--- src/rtl/ps2_pkg.sv ---
// ps2_pkg: shared constants and types for the PS/2 key tracker.
//   PS2_EXT / PS2_BRK : set-2 prefix bytes (extended, break)
//   is_discard()      : bytes that are keyboard status/ack, never keys
//   state_t           : byte-handling FSM states
package ps2_pkg;

  localparam logic [7:0] PS2_EXT = 8'hE0;
  localparam logic [7:0] PS2_BRK = 8'hF0;

  typedef enum logic [1:0] {
    S_IDLE   = 2'd0,
    S_POP    = 2'd1,
    S_DECODE = 2'd2
  } state_t;

  // Error, BAT-ok, ack, echo and pause-prefix bytes carry no key.
  function automatic logic is_discard(input logic [7:0] b);
    case (b)
      8'h00, 8'hFF, 8'hAA, 8'hFA, 8'hEE, 8'hE1: is_discard = 1'b1;
      default:                                  is_discard = 1'b0;
    endcase
  endfunction

endpackage

--- src/rtl/ps2_held_table.sv ---
// ps2_held_table: small table of currently held keys, keyed by {ext, code}.
//   clk, resetn         : clock, async active-low reset
//   key_ext, key_code   : lookup / update key
//   ins                 : store key in lowest free slot (ignored on hit)
//   del                 : invalidate the entry matching key
//   hit, full           : combinational lookup results
//   count               : registered number of valid entries
module ps2_held_table #(
  parameter int N_HELD = 4
) (
  input  logic       clk,
  input  logic       resetn,
  input  logic       key_ext,
  input  logic [7:0] key_code,
  input  logic       ins,
  input  logic       del,
  output logic       hit,
  output logic       full,
  output logic [3:0] count
);

  logic [N_HELD-1:0] valid_q, valid_d;
  logic [8:0]        key_q [N_HELD];
  logic [8:0]        key_d [N_HELD];
  logic [N_HELD-1:0] match;
  logic [3:0]        count_q, count_d;
  logic              placed;

  always_comb begin
    match = '0;
    for (int i = 0; i < N_HELD; i++) begin
      match[i] = valid_q[i] && (key_q[i] == {key_ext, key_code});
    end
  end

  assign hit   = |match;
  assign full  = &valid_q;
  assign count = count_q;

  always_comb begin
    valid_d = valid_q;
    key_d   = key_q;
    placed  = 1'b0;
    if (del) begin
      valid_d = valid_q & ~match;
    end else if (ins && !hit) begin
      for (int i = 0; i < N_HELD; i++) begin
        if (!valid_q[i] && !placed) begin
          valid_d[i] = 1'b1;
          key_d[i]   = {key_ext, key_code};
          placed     = 1'b1;
        end
      end
    end
    // Count follows the new contents so it moves with the event strobe.
    count_d = '0;
    for (int i = 0; i < N_HELD; i++) begin
      count_d = count_d + {3'b000, valid_d[i]};
    end
  end

  always_ff @(posedge clk or negedge resetn) begin
    if (!resetn) begin
      valid_q <= '0;
      count_q <= '0;
      for (int i = 0; i < N_HELD; i++) key_q[i] <= '0;
    end else begin
      valid_q <= valid_d;
      count_q <= count_d;
      key_q   <= key_d;
    end
  end

endmodule

--- src/rtl/ps2_key_tracker.sv ---
// ps2_key_tracker: pops set-2 scancode bytes from the ps2_keyboard FIFO,
// strips E0/F0 prefixes and emits one event per make/break, flagging
// typematic repeats via a held-key table.
//   fifo_data/fifo_ready/fifo_nextdata_n : FIFO head, non-empty, pop strobe
//   clr_count                            : sync clear of press_count
//   evt_*                                : one-cycle key event
//   last_code/last_ext                   : most recent make
//   held_count, press_count              : held keys, new makes (wrapping)
//   table_full_err                       : sticky, make lost for lack of slot
//
// state    | meaning
// S_IDLE   | wait for fifo_ready, latch byte, start pop strobe
// S_POP    | end pop strobe, let FIFO pointer settle
// S_DECODE | classify byte, update pend flags / table / counters
module ps2_key_tracker
  import ps2_pkg::*;
#(
  parameter int CNT_W  = 8,
  parameter int N_HELD = 4
) (
  input  logic             clk,
  input  logic             resetn,
  input  logic [7:0]       fifo_data,
  input  logic             fifo_ready,
  output logic             fifo_nextdata_n,
  input  logic             clr_count,
  output logic             evt_valid,
  output logic [7:0]       evt_code,
  output logic             evt_ext,
  output logic             evt_break,
  output logic             evt_repeat,
  output logic [7:0]       last_code,
  output logic             last_ext,
  output logic [3:0]       held_count,
  output logic [CNT_W-1:0] press_count,
  output logic             table_full_err
);

  state_t           state_q, state_d;
  logic [7:0]       byte_q, byte_d;
  logic             nextdata_n_q, nextdata_n_d;
  logic             ext_pend_q, ext_pend_d;
  logic             brk_pend_q, brk_pend_d;
  logic             evt_valid_q, evt_valid_d;
  logic [7:0]       evt_code_q, evt_code_d;
  logic             evt_ext_q, evt_ext_d;
  logic             evt_break_q, evt_break_d;
  logic             evt_repeat_q, evt_repeat_d;
  logic [7:0]       last_code_q, last_code_d;
  logic             last_ext_q, last_ext_d;
  logic [CNT_W-1:0] press_count_q, press_count_d;
  logic             err_q, err_d;
  logic             tbl_ins, tbl_del, tbl_hit, tbl_full;

  ps2_held_table #(.N_HELD(N_HELD)) u_table (
    .clk      (clk),
    .resetn   (resetn),
    .key_ext  (ext_pend_q),
    .key_code (byte_q),
    .ins      (tbl_ins),
    .del      (tbl_del),
    .hit      (tbl_hit),
    .full     (tbl_full),
    .count    (held_count)
  );

  always_comb begin
    state_d       = state_q;
    byte_d        = byte_q;
    nextdata_n_d  = 1'b1;
    ext_pend_d    = ext_pend_q;
    brk_pend_d    = brk_pend_q;
    evt_valid_d   = 1'b0;
    evt_code_d    = evt_code_q;
    evt_ext_d     = evt_ext_q;
    evt_break_d   = evt_break_q;
    evt_repeat_d  = evt_repeat_q;
    last_code_d   = last_code_q;
    last_ext_d    = last_ext_q;
    press_count_d = press_count_q;
    err_d         = err_q;
    tbl_ins       = 1'b0;
    tbl_del       = 1'b0;

    case (state_q)
      S_IDLE: begin
        if (fifo_ready) begin
          byte_d       = fifo_data;
          nextdata_n_d = 1'b0;
          state_d      = S_POP;
        end
      end
      S_POP: state_d = S_DECODE;
      S_DECODE: begin
        state_d = S_IDLE;
        if (byte_q == PS2_EXT) begin
          ext_pend_d = 1'b1;
        end else if (byte_q == PS2_BRK) begin
          brk_pend_d = 1'b1;
        end else if (is_discard(byte_q)) begin
          ext_pend_d = 1'b0;
          brk_pend_d = 1'b0;
        end else begin
          evt_valid_d  = 1'b1;
          evt_code_d   = byte_q;
          evt_ext_d    = ext_pend_q;
          evt_break_d  = brk_pend_q;
          evt_repeat_d = 1'b0;
          ext_pend_d   = 1'b0;
          brk_pend_d   = 1'b0;
          if (brk_pend_q) begin
            tbl_del = 1'b1;
          end else if (tbl_hit) begin
            evt_repeat_d = 1'b1;
          end else begin
            // A new make counts even when the table cannot hold it.
            press_count_d = press_count_q + CNT_W'(1);
            last_code_d   = byte_q;
            last_ext_d    = ext_pend_q;
            if (tbl_full) err_d = 1'b1;
            else          tbl_ins = 1'b1;
          end
        end
      end
      default: state_d = S_IDLE;
    endcase

    if (clr_count) press_count_d = '0;
  end

  always_ff @(posedge clk or negedge resetn) begin
    if (!resetn) begin
      state_q       <= S_IDLE;
      byte_q        <= '0;
      nextdata_n_q  <= 1'b1;
      ext_pend_q    <= 1'b0;
      brk_pend_q    <= 1'b0;
      evt_valid_q   <= 1'b0;
      evt_code_q    <= '0;
      evt_ext_q     <= 1'b0;
      evt_break_q   <= 1'b0;
      evt_repeat_q  <= 1'b0;
      last_code_q   <= '0;
      last_ext_q    <= 1'b0;
      press_count_q <= '0;
      err_q         <= 1'b0;
    end else begin
      state_q       <= state_d;
      byte_q        <= byte_d;
      nextdata_n_q  <= nextdata_n_d;
      ext_pend_q    <= ext_pend_d;
      brk_pend_q    <= brk_pend_d;
      evt_valid_q   <= evt_valid_d;
      evt_code_q    <= evt_code_d;
      evt_ext_q     <= evt_ext_d;
      evt_break_q   <= evt_break_d;
      evt_repeat_q  <= evt_repeat_d;
      last_code_q   <= last_code_d;
      last_ext_q    <= last_ext_d;
      press_count_q <= press_count_d;
      err_q         <= err_d;
    end
  end

  assign fifo_nextdata_n = nextdata_n_q;
  assign evt_valid       = evt_valid_q;
  assign evt_code        = evt_code_q;
  assign evt_ext         = evt_ext_q;
  assign evt_break       = evt_break_q;
  assign evt_repeat      = evt_repeat_q;
  assign last_code       = last_code_q;
  assign last_ext        = last_ext_q;
  assign press_count     = press_count_q;
  assign table_full_err  = err_q;

endmodule

--- config.mk ---
export PLATFORM = asap7
export DESIGN_NAME = ps2_key_tracker
export DESIGN_NICKNAME = d
export VERILOG_FILES = /design/src/rtl/ps2_pkg.sv /design/src/rtl/ps2_held_table.sv /design/src/rtl/ps2_key_tracker.sv
export SDC_FILE = /design/constraint.sdc
export NUM_CORES = 1
export LEC_CHECK = 0
export BUFFER_PORTS_ARGS = -buffer_cell BUFx2_ASAP7_75t_R
export CORE_AREA = 1 1 16.2 16.4
export CORNER = TC
export CTS_BUF_LIST = BUFx8_ASAP7_75t_R
export DETAILED_ROUTE_END_ITERATION = 12
export DIE_AREA = 0 0 17.2 17.4
export SLEW_MARGIN = 20
export SYNTH_ARGS = -nofsm -noshare
export SYNTH_HDL_FRONTEND = slang
export SYNTH_SLANG_ARGS = --single-unit
--- constraint.sdc ---
# times in ps, capacitances in fF
create_clock -name clk -period 650 [get_ports clk]
set_input_delay 65 -clock clk [delete_from_list [all_inputs] [get_ports clk]]
set_output_delay 65 -clock clk [all_outputs]
set_load 5 [all_outputs]
==> results of run 1 <==
[routing by layer]
| layer | GRT usage [%] | up-vias | part of all wire, % |
|---|---|---|---|
| M1 | - | 1550 | - |
| M2 | 12.4 | 2469 | 39 |
| M3 | 10.8 | 198 | 50 |
| M4 | 2.00 | 30 | 8.0 |
| M5 | 1.43 | 0 | 2.3 |
| M6 | 0 | 0 | 0 |
| M7 | 0 | - | 0 |
[power groups by stage]
stage                     clock network, mW  registers [mW]  logic [mW]
after floorplan                           0           0.291       0.287
after global routing                  0.119           0.318       0.317
after CTS                             0.114           0.313       0.304
after global placement                    0           0.316       0.302
after detailed placement                  0           0.317       0.304
final                                 0.113           0.313       0.302
[flip-flops by register name (all words and copies together) (netlist names), 2 cells and up]
register	cells
u_table.count	3
state_q	2
byte_q	8
last_code	8
evt_code	8
press_count	8
u_table.key_q	36
u_table.valid_q	4
[kinds of logic after synthesis]
group | count (synthesis)
other cells | 2
simple gates | 129
compound gates | 96
fa+ha+maj | 1
flops | 86
buf+inv | 81
xor+xnor | 36
[Yosys cell counts (all sizes together)]
cell type	count
XNOR2	7
AND3	22
OA21	30
BUF	29
OR5	2
AOI221	1
OR3	7
OAI21	2
AO32	1
DFFASRHQN	86
INV	52
OR2	3
AND4	5
XOR2	29
TIEHI	1
AO21	18
AND5	3
AO221	5
NAND3	1
NOR2	11
NOR3	2
TIELO	1
AOI22	1
OAI22	1
NAND2	30
OR4	16
AND2	27
FA	1
AOI21	37
[per-stage QoR]
| step | utilization [%] | hold slack [ps] | area (um2) | worst slack [ps] | std cells |
|---|---|---|---|---|---|
| after floorplan | - | 38.3 | 71.5 | 170 | 516 |
| after global placement | 32.7 | 60.2 | 75.0 | 78.6 | 652 |
| after detailed placement | 32.7 | 60.5 | 75.0 | 73.9 | 652 |
| after CTS | 33.7 | 23.9 | 77.4 | 68.0 | 668 |
| after global routing | 33.7 | 22.9 | 77.4 | 42.5 | 668 |
| final | 33.7 | 21.5 | 77.4 | 64.1 | 668 |
[area by class of cell]
type	instances	share of cell area, %
Timing Repair Buffer	53	5.14
Clock inverter	7	1.04
Inverter	52	2.94
Tie cell	87	4.92
Sequential cell	86	42.1
Tap cell	112	4.22
Clock buffer	9	2.03
Multi-Input combinational cell	262	37.6
[path summary, 6_finish.rpt]
check,end,from,cells after the start
worst max-delay path,u_table.count[2]$_DFF_PN0_,byte_q[1]$_DFFE_PN0P_,11
worst min-delay path,state_q[0]$_DFFE_PN0P_,resetn,1
worst max register to register,u_table.count[2]$_DFF_PN0_,byte_q[1]$_DFFE_PN0P_,11
worst min register to register,u_table.key_q[27]$_DFFE_PN0P_,u_table.key_q[27]$_DFFE_PN0P_,1
max in group asynchronous,evt_repeat$_DFFE_PN0P_,resetn,2
min in group clk,byte_q[1]$_DFFE_PN0P_,fifo_data[1],2
==> summary.txt, run 1 <==
status = completed
Layout area overhead = 14.3%
Post-CTS Setup Bufs = 0
Crit path max-delay family = simple AND/OR/NAND/NOR gates
LEAKAGE = 49.7 nW
synth unique cells = 40
worst skew pair latency = 59 ps
vias = 4247
Worst Hold Class = in -> async
Routed WL = 1.30 mm
initial DRC count = 103
CP Launch Type = flip-flop
clk sinks = 86
largest net degree at the start of global routing = 60
Port Buffer Count = 45
post-CTS sizing = 0
Power Dens Cells = 9400 nW/um2
# hold bufs at CTS = 0
IO Count = 47
final setup fails = 0
Critical Path Fanout Max = 15
R2R Setup Slk = 64 ps
Bufs and invs on worst path = 1
vias in the first global route = 3973
GRT Resource Usage Total = 5.45%
DRT Pass-1 Iters = 4
simple-gate share of the synthesized area = 18.4%
antenna viol nets, final = 0
cell area after synthesis = 67.7 um2
Nets = 564
WL M3 = 653 um
endpoint type of the worst setup path = flip-flop
wire per inst = 1.95 um
chip width = 17.2 um
worst vdd ir = 0.00282 V
combinational share of power = 41.6%
max cap viols = 0
Max Slew Vio Count = 0
Avg Inst Size Synth = 0.157 um2
Filler cells = 1064
share of the synthesized area in the top cell type = 48.1%
xor-xnor portion of the synthesized cell area = 8.74%
final hold vios = 0
diode count = 0
Slew HR = 39.1%
first-pass GRT wire length = 2.08 mm
DIE HEIGHT = 17.4 um
switching share of power = 38.4%
top cells by area, synth = DFFASRHQNx1 (48%), AOI21x1 (6.4%), XOR2x2 (5.2%)
worst-case clock buffer depth = 2
Sequential Power Share = 43.0%
row cnt = 56
sequential cell area = 32.6 um2
Pwr Total = 727 uW
Detail Placement HPWL = 941 um
minimum clock period = 586 ps
Worst-Margin Slew = 195 ps
Synth Register Bits = 86
warnings from Yosys = 1
most frequent cells in the layout = DFFASRHQNx1 (86), TIEHIx1 (86), INVx1 (53), BUFx2 (45), AOI21x1 (37)
Residual DRC = 0
share of layout cells above drive strength 1 = 29.3%
f_max = 1.71 GHz
cell taking the most area after synthesis = DFFASRHQNx1
RSZ-0062 raised after global routing = false
largest family of logic cells by synthesized area = simple AND/OR/NAND/NOR gates
DIE AREA = 299 um2
RD Place Congestion = 0.539
number of H-tree levels = 3
CTS tree = done
clock skew = 7.10 ps
total congestion overflow = 0
root buffer cell = BUFx8
slowest stage delay, CP = 120 ps
Sw Pwr = 279 uW
period utilization = 90.1%
Cell Int Power = 448 uW
worst-path cell chain = XOR2x2 -> OR4x1 -> OR4x1 -> AND4x2 -> AND4x2 -> NAND2x2 -> OAI21x1 -> FAx1 -> INVx1 -> OA21x2 -> AND2x2
setup TNS = 0 ps
multi-input logic area = 29.1 um2
crit path kind = reg -> reg
synthesized instance count = 431
critical path required time = 690 ps
Compound-Gate Fraction of Synth Area = 15.5%
Worst Path Arrival = 626 ps
core area = 229 um2
CTS buffer count = 9
M2 wire length = 515 um
Seq/Total Area, Yosys = 48.1%
clock network fraction of design power = 15.5%
initial core utilization = 29.5%
average via count per standard cell = 6.36
Critical-path top delay cell = DFFASRHQNx1
Adder-Cell Fraction of Synth Area = 0.301%
clock slew at reported path FFs = 21 ps
M4 Wirelength = 104 um
Note: power is estimated with default switching activity, not from simulation.
==> run 2: changes to the inputs <==
--- a/config.mk
+++ b/config.mk
@@ -5,12 +5,13 @@
 export SDC_FILE = /design/constraint.sdc
 export NUM_CORES = 1
 export LEC_CHECK = 0
-export BUFFER_PORTS_ARGS = -buffer_cell BUFx2_ASAP7_75t_R
+export BUFFER_PORTS_ARGS = -buffer_cell BUFx4_ASAP7_75t_R
 export CORE_AREA = 1 1 16.2 16.4
 export CORNER = TC
 export CTS_BUF_LIST = BUFx8_ASAP7_75t_R
 export DETAILED_ROUTE_END_ITERATION = 12
 export DIE_AREA = 0 0 17.2 17.4
+export PLACE_DENSITY_LB_ADDON = 0.1
 export SLEW_MARGIN = 20
 export SYNTH_ARGS = -nofsm -noshare
 export SYNTH_HDL_FRONTEND = slang
==> run 2 against run 1 <==
Against the previous run:
- power is 1.9% higher
- critical path depth stayed put
- utilization is 0.54 points higher
- largest power group is now combinational logic
- highest routed layer unchanged
- sequential power is 2% lower
==> summary.txt, run 2 (same netlist as run 1, synthesis figures left out) <==
final hold vios = 0 (unchanged)
final core utilization = 34.3% (+0.54 points)
root buffer cell = BUFx8
largest net degree at the start of global routing = 87 (+45%)
final setup fails = 0 (unchanged)
Critical Path Fanout Max = 15 (unchanged)
number of flip-flops in the largest register = 36 (unchanged)
crit path kind = reg -> reg
most frequent cells in the layout = DFFASRHQNx1 (86), TIEHIx1 (86), INVx1 (53), BUFx4 (45), AOI21x1 (37)
status = completed
minimum clock period = 580 ps (-6.11 ps)
Bufs and invs on worst path = 1 (unchanged)
worst skew pair latency = 56 ps (-3 ps)
DRT Pass-1 Iters = 2 (-2)
DIE HEIGHT = 17.4 um (unchanged)
CTS tree = done
Critical-path top delay cell = DFFASRHQNx1
multi-input logic area = 29.1 um2 (unchanged)
LEAKAGE = 52.6 nW (+6.0%)
wire per inst = 2.07 um (+6.2%)
initial core utilization = 29.5% (unchanged)
Power Dens Cells = 9430 nW/um2 (+0.34%)
initial DRC count = 94 (-8.7%)
sequential cell area = 32.6 um2 (unchanged)
Residual DRC = 0 (unchanged)
GRT Resource Usage Total = 5.74% (+0.29 points)
hold slack = 28.2 ps (+6.71 ps)
Nets = 566 (+0.35%)
Slew HR = 31.2% (-7.9 points)
vias = 4206 (-0.97%)
Detail Placement HPWL = 977 um (+3.8%)
DIE AREA = 299 um2 (unchanged)
Max Slew Vio Count = 0 (unchanged)
uppermost layer routed = M5
Crit path max-delay family = simple AND/OR/NAND/NOR gates
average via count per standard cell = 6.28 (-1.3%)
largest register by flop count = u_table.key_q
DP Worst Slack = 77.6 ps (+3.64 ps)
worst-path cell chain = XOR2x2 -> OR4x1 -> OR4x1 -> AND4x2 -> AND4x2 -> NAND2x2 -> OAI21x1 -> FAx1 -> INVx1 -> OA21x2 -> AND2x2
clock slew at reported path FFs = 18 ps (-2 ps)
first-pass GRT wire length = 2.16 mm (+4.2%)
core area = 229 um2 (unchanged)
placed cell count = 654 (+0.31%)
RSZ-0062 raised after global routing = false
Routed WL = 1.39 mm (+6.5%)
M4 Wirelength = 89 um (-14%)
total congestion overflow = 0 (unchanged)
Port Buffer Count = 45 (unchanged)
RD Place Congestion = 0.535 (-0.82%)
Post-CTS Setup Bufs = 0 (unchanged)
critical path required time = 688 ps (-2 ps)
Worst-Margin Slew = 220 ps (+25.4 ps)
Final Cell Area = 78.6 um2 (+1.6%)
max cap viols = 0 (unchanged)
post-CTS sizing = 0 (unchanged)
M2 wire length = 629 um (+22%)
endpoint type of the worst setup path = flip-flop
post-route insts no fill = 670 (+0.30%)
diode count = 0 (unchanged)
Filler cells = 1129 (+6.1%)
Worst Path Arrival = 618 ps (-8 ps)
vias in the first global route = 3861 (-2.8%)
CP Launch Type = flip-flop
IO Count = 47 (unchanged)
period utilization = 89.2% (-0.94 points)
Setup WS post-layout = 70.2 ps (+6.11 ps)
worst vdd ir = 0.00247 V (-12%)
Layout area overhead = 16.1%
clock skew = 3.89 ps (-3.21 ps)
f_max = 1.72 GHz (+1.1%)
worst-case clock buffer depth = 2 (unchanged)
Worst Hold Class = in -> reg
WL M3 = 645 um (-1.2%)
slowest stage delay, CP = 118 ps (-2 ps)
share of layout cells above drive strength 1 = 29.6% (+0.25 points)
setup TNS = 0 ps (unchanged)
clk sinks = 86 (unchanged)
chip width = 17.2 um (unchanged)
row cnt = 56 (unchanged)
number of H-tree levels = 3 (unchanged)
Pwr Total = 742 uW (+1.9%)
# hold bufs at CTS = 0 (unchanged)
CTS buffer count = 9 (unchanged)
antenna viol nets, final = 0 (unchanged)
Post-DP Area = 76.6 um2 (+2.1%)
==> run 2: area by class of cell <==
class,instances,share of cell area (%)
clock inverter,7,0.630
tap,112,4.15
clock buffer,9,2.00
tie,87,4.84
sequential,86,41.5
inverter,52,2.89
multi-input combinational,262,37.0
timing repair buffer,55,7.03
==> run 2: power by group <==
group	total, mW	switching, mW	internal, mW
Clock	0.109	0.0581	0.0511
Combinational	0.325	0.155	0.169
Sequential	0.308	0.0637	0.244
Total	0.742	0.277	0.464
==> run 2: routing by layer <==
layer  vias up  global-route usage, %
M2        2448                   14.2
M1        1551                      -
M3         173                   10.8
M5           0                   1.39
M7           -                      0
M4          34                   1.86
M6           0                      0
==> run 2: worst paths after layout <==
kind / start / endpoint / slack [ps] / cells past startpoint
max: byte_q[7]$_DFFE_PN0P_ / u_table.count[2]$_DFF_PN0_ / 70 / 11
min: clr_count / press_count[7]$_DFFE_PN0P_ / 28 / 2
max reg2reg: byte_q[7]$_DFFE_PN0P_ / u_table.count[2]$_DFF_PN0_ / 70 / 11
min reg2reg: u_table.key_q[18]$_DFFE_PN0P_ / u_table.key_q[18]$_DFFE_PN0P_ / 59 / 1
max in group asynchronous: resetn / fifo_nextdata_n$_DFF_PN1_ / 504 / 1
min in group asynchronous: resetn / last_code[4]$_DFFE_PN0P_ / 46 / 1
==> run 2: worst register-to-register path: stages, from the launching register on <==
cell and delay, ps:
DFFASRHQNx1 118, XOR2x2 55, OR4x1 38, OR4x1 42
AND4x2 33, AND4x2 48, NAND2x2 44, OAI21x1 28
FAx1 75, INVx1 31, OA21x2 29, AND2x2 20
==> run 3: changes to the inputs <==
--- a/config.mk
+++ b/config.mk
@@ -8,7 +8,7 @@
 export BUFFER_PORTS_ARGS = -buffer_cell BUFx4_ASAP7_75t_R
 export CORE_AREA = 1 1 16.2 16.4
 export CORNER = TC
-export CTS_BUF_LIST = BUFx8_ASAP7_75t_R
+export CTS_BUF_LIST = BUFx4_ASAP7_75t_R
 export DETAILED_ROUTE_END_ITERATION = 12
 export DIE_AREA = 0 0 17.2 17.4
 export PLACE_DENSITY_LB_ADDON = 0.1
==> run 3 against run 2 <==
Against the previous run:
- cell count stayed put
- die area stayed put
- clock skew is 1.2 ps higher
- first-iteration DRC count shrank 6.4%
- register-to-register slack about the same
- setup slack got worse by 1.3 ps
- sequential share of layout area up 0.32 points
- global-route usage is essentially flat
- critical path type unchanged
- largest cell class unchanged
- largest power group unchanged
==> summary.txt, run 3 (same netlist as run 1, synthesis figures left out) <==
LEAKAGE = 51.7 nW (-1.9%)
Post-CTS Setup Bufs = 0 (unchanged)
combinational share of power = 45.1% (+1.3 points)
Filler cells = 1127 (-0.18%)
antenna viol nets, final = 0 (unchanged)
diode count = 0 (unchanged)
DIE AREA = 299 um2 (unchanged)
chip width = 17.2 um (unchanged)
minimum clock period = 581 ps (+1.29 ps)
largest register by flop count = u_table.key_q
initial DRC count = 88 (-6.4%)
CP Launch Type = flip-flop
setup TNS = 0 ps (unchanged)
Critical Path Fanout Max = 15 (unchanged)
slowest stage delay, CP = 121 ps (+3 ps)
max cap viols = 0 (unchanged)
average via count per standard cell = 6.25 (-0.40%)
Worst Hold Class = in -> reg
core area = 229 um2 (unchanged)
Bufs and invs on worst path = 1 (unchanged)
number of flip-flops in the largest register = 36 (unchanged)
root buffer cell = BUFx4
CTS tree = done
share of layout cells above drive strength 1 = 29.7% (+0.18 points)
vias = 4189 (-0.40%)
Slew HR = 28.0% (-3.2 points)
wire per inst = 2.06 um (-0.50%)
final setup fails = 0 (unchanged)
Critical-path top delay cell = DFFASRHQNx1
critical path depth = 11 (unchanged)
largest net degree at the start of global routing = 87 (unchanged)
Cell Int Power = 444 uW (-4.5%)
Nets = 566 (unchanged)
critical path required time = 700 ps (+12 ps)
worst skew pair latency = 66 ps (+11 ps)
status = completed
worst vdd ir = 0.00251 V (+1.4%)
Layout area overhead = 15.2%
RSZ-0062 raised after global routing = false
number of H-tree levels = 3 (unchanged)
clock slew at reported path FFs = 28 ps (+9 ps)
f_max = 1.72 GHz (-0.22%)
Port Buffer Count = 45 (unchanged)
Sw Pwr = 275 uW (-0.67%)
crit path kind = reg -> reg
r2r worst-path depth = 11 (unchanged)
endpoint type of the worst setup path = flip-flop
final core utilization = 34.0% (-0.26 points)
worst-case clock buffer depth = 2 (unchanged)
period utilization = 89.4% (+0.20 points)
GRT Resource Usage Total = 5.71% (-0.025 points)
Power Dens Cells = 9210 nW/um2 (-2.3%)
Routed WL = 1.38 mm (-0.50%)
clock network fraction of design power = 12.2% (-2.5 points)
Crit path max-delay family = simple AND/OR/NAND/NOR gates
DIE HEIGHT = 17.4 um (unchanged)
Worst Path Arrival = 631 ps (+13 ps)
vias in the first global route = 3834 (-0.70%)
first-pass GRT wire length = 2.15 mm (-0.42%)
worst-path cell chain = XOR2x2 -> OR4x1 -> OR4x1 -> AND4x2 -> AND4x2 -> NAND2x2 -> OAI21x1 -> FAx1 -> INVx1 -> OA21x2 -> AND2x2
IO Count = 47 (unchanged)
post-CTS sizing = 0 (unchanged)
total congestion overflow = 0 (unchanged)
hold slack = 13.6 ps (-14.6 ps)
Hold Path Cell Cnt = 2 (unchanged)
CTS buffer count = 9 (unchanged)
Max Slew Vio Count = 0 (unchanged)
# hold bufs at CTS = 0 (unchanged)
Sequential Power Share = 42.7% (+1.2 points)
RD Place Congestion = 0.535 (unchanged)
initial core utilization = 29.5% (unchanged)
Worst-Margin Slew = 230 ps (+10.3 ps)
switching share of power = 38.3% (+0.91 points)
clock skew = 5.07 ps (+1.19 ps)
final hold vios = 0 (unchanged)
clk sinks = 86 (unchanged)
DRT Pass-1 Iters = 2 (unchanged)
most frequent cells in the layout = DFFASRHQNx1 (86), TIEHIx1 (86), BUFx4 (55), INVx1 (52), AOI21x1 (37)
Residual DRC = 0 (unchanged)
row cnt = 56 (unchanged)
Detail Placement HPWL = 977 um (unchanged)
run 3: cell count changes in the layout (fill, tap and decap cells not counted), sizes merged:
cell	previous run	this run
INV	59	58
BUF	64	65
run 3: final cells by class:
class                      instances  area (um2)  area share (%)
multi-input combinational        262        29.1            37.3
tap                              112        3.27            4.18
timing repair buffer              55        5.53            7.08
inverter                          52        2.27            2.91
sequential                        86        32.6            41.8
clock buffer                      10        1.02            1.31
clock inverter                     6       0.452           0.579
tie                               87        3.81            4.88
run 3: per-layer routing:
metal / vias up / wire [um] / GRT usage (%)
M2: 2435 / 625 / 14.1
M7: - / 0 / 0
M1: 1551 / - / -
M4: 37 / 87 / 1.82
M5: 0 / 25 / 1.39
M6: 0 / 0 / 0
M3: 166 / 643 / 10.7
run 3: power by group through the flow:
stage          Clock, mW  Sequential, mW  Combinational (mW)
2_1_floorplan          0           0.291               0.287
3_3_place_gp           0           0.312               0.327
3_5_place_dp           0           0.312               0.328
4_1_cts           0.0904           0.307               0.328
5_1_grt           0.0949           0.312               0.341
6_report          0.0877           0.307               0.325
run 3: final timing paths:
path / slack, ps / endpoint / startpoint
worst min register to register: 59 / u_table.key_q[18]$_DFFE_PN0P_ / u_table.key_q[18]$_DFFE_PN0P_
worst max-delay path: 69 / u_table.count[2]$_DFF_PN0_ / byte_q[7]$_DFFE_PN0P_
min in group asynchronous: 28 / last_code[4]$_DFFE_PN0P_ / resetn
max in group asynchronous: 513 / fifo_nextdata_n$_DFF_PN1_ / resetn
worst min-delay path: 14 / press_count[7]$_DFFE_PN0P_ / clr_count
worst max register to register: 69 / u_table.count[2]$_DFF_PN0_ / byte_q[7]$_DFFE_PN0P_
run 3: stage by stage:
| stage | worst slack (ps) | cells | power (mW) | instance area (um2) |
|---|---|---|---|---|
| 2_1_floorplan | 170 | 516 | 0.578 | 71.5 |
| 3_3_place_gp | 80.6 | 654 | 0.639 | 76.6 |
| 3_5_place_dp | 77.6 | 654 | 0.640 | 76.6 |
| 4_1_cts | 71.0 | 670 | 0.726 | 78.0 |
| 5_1_grt | 50.2 | 670 | 0.748 | 78.0 |
| 6_report | 69.0 | 670 | 0.719 | 78.0 |
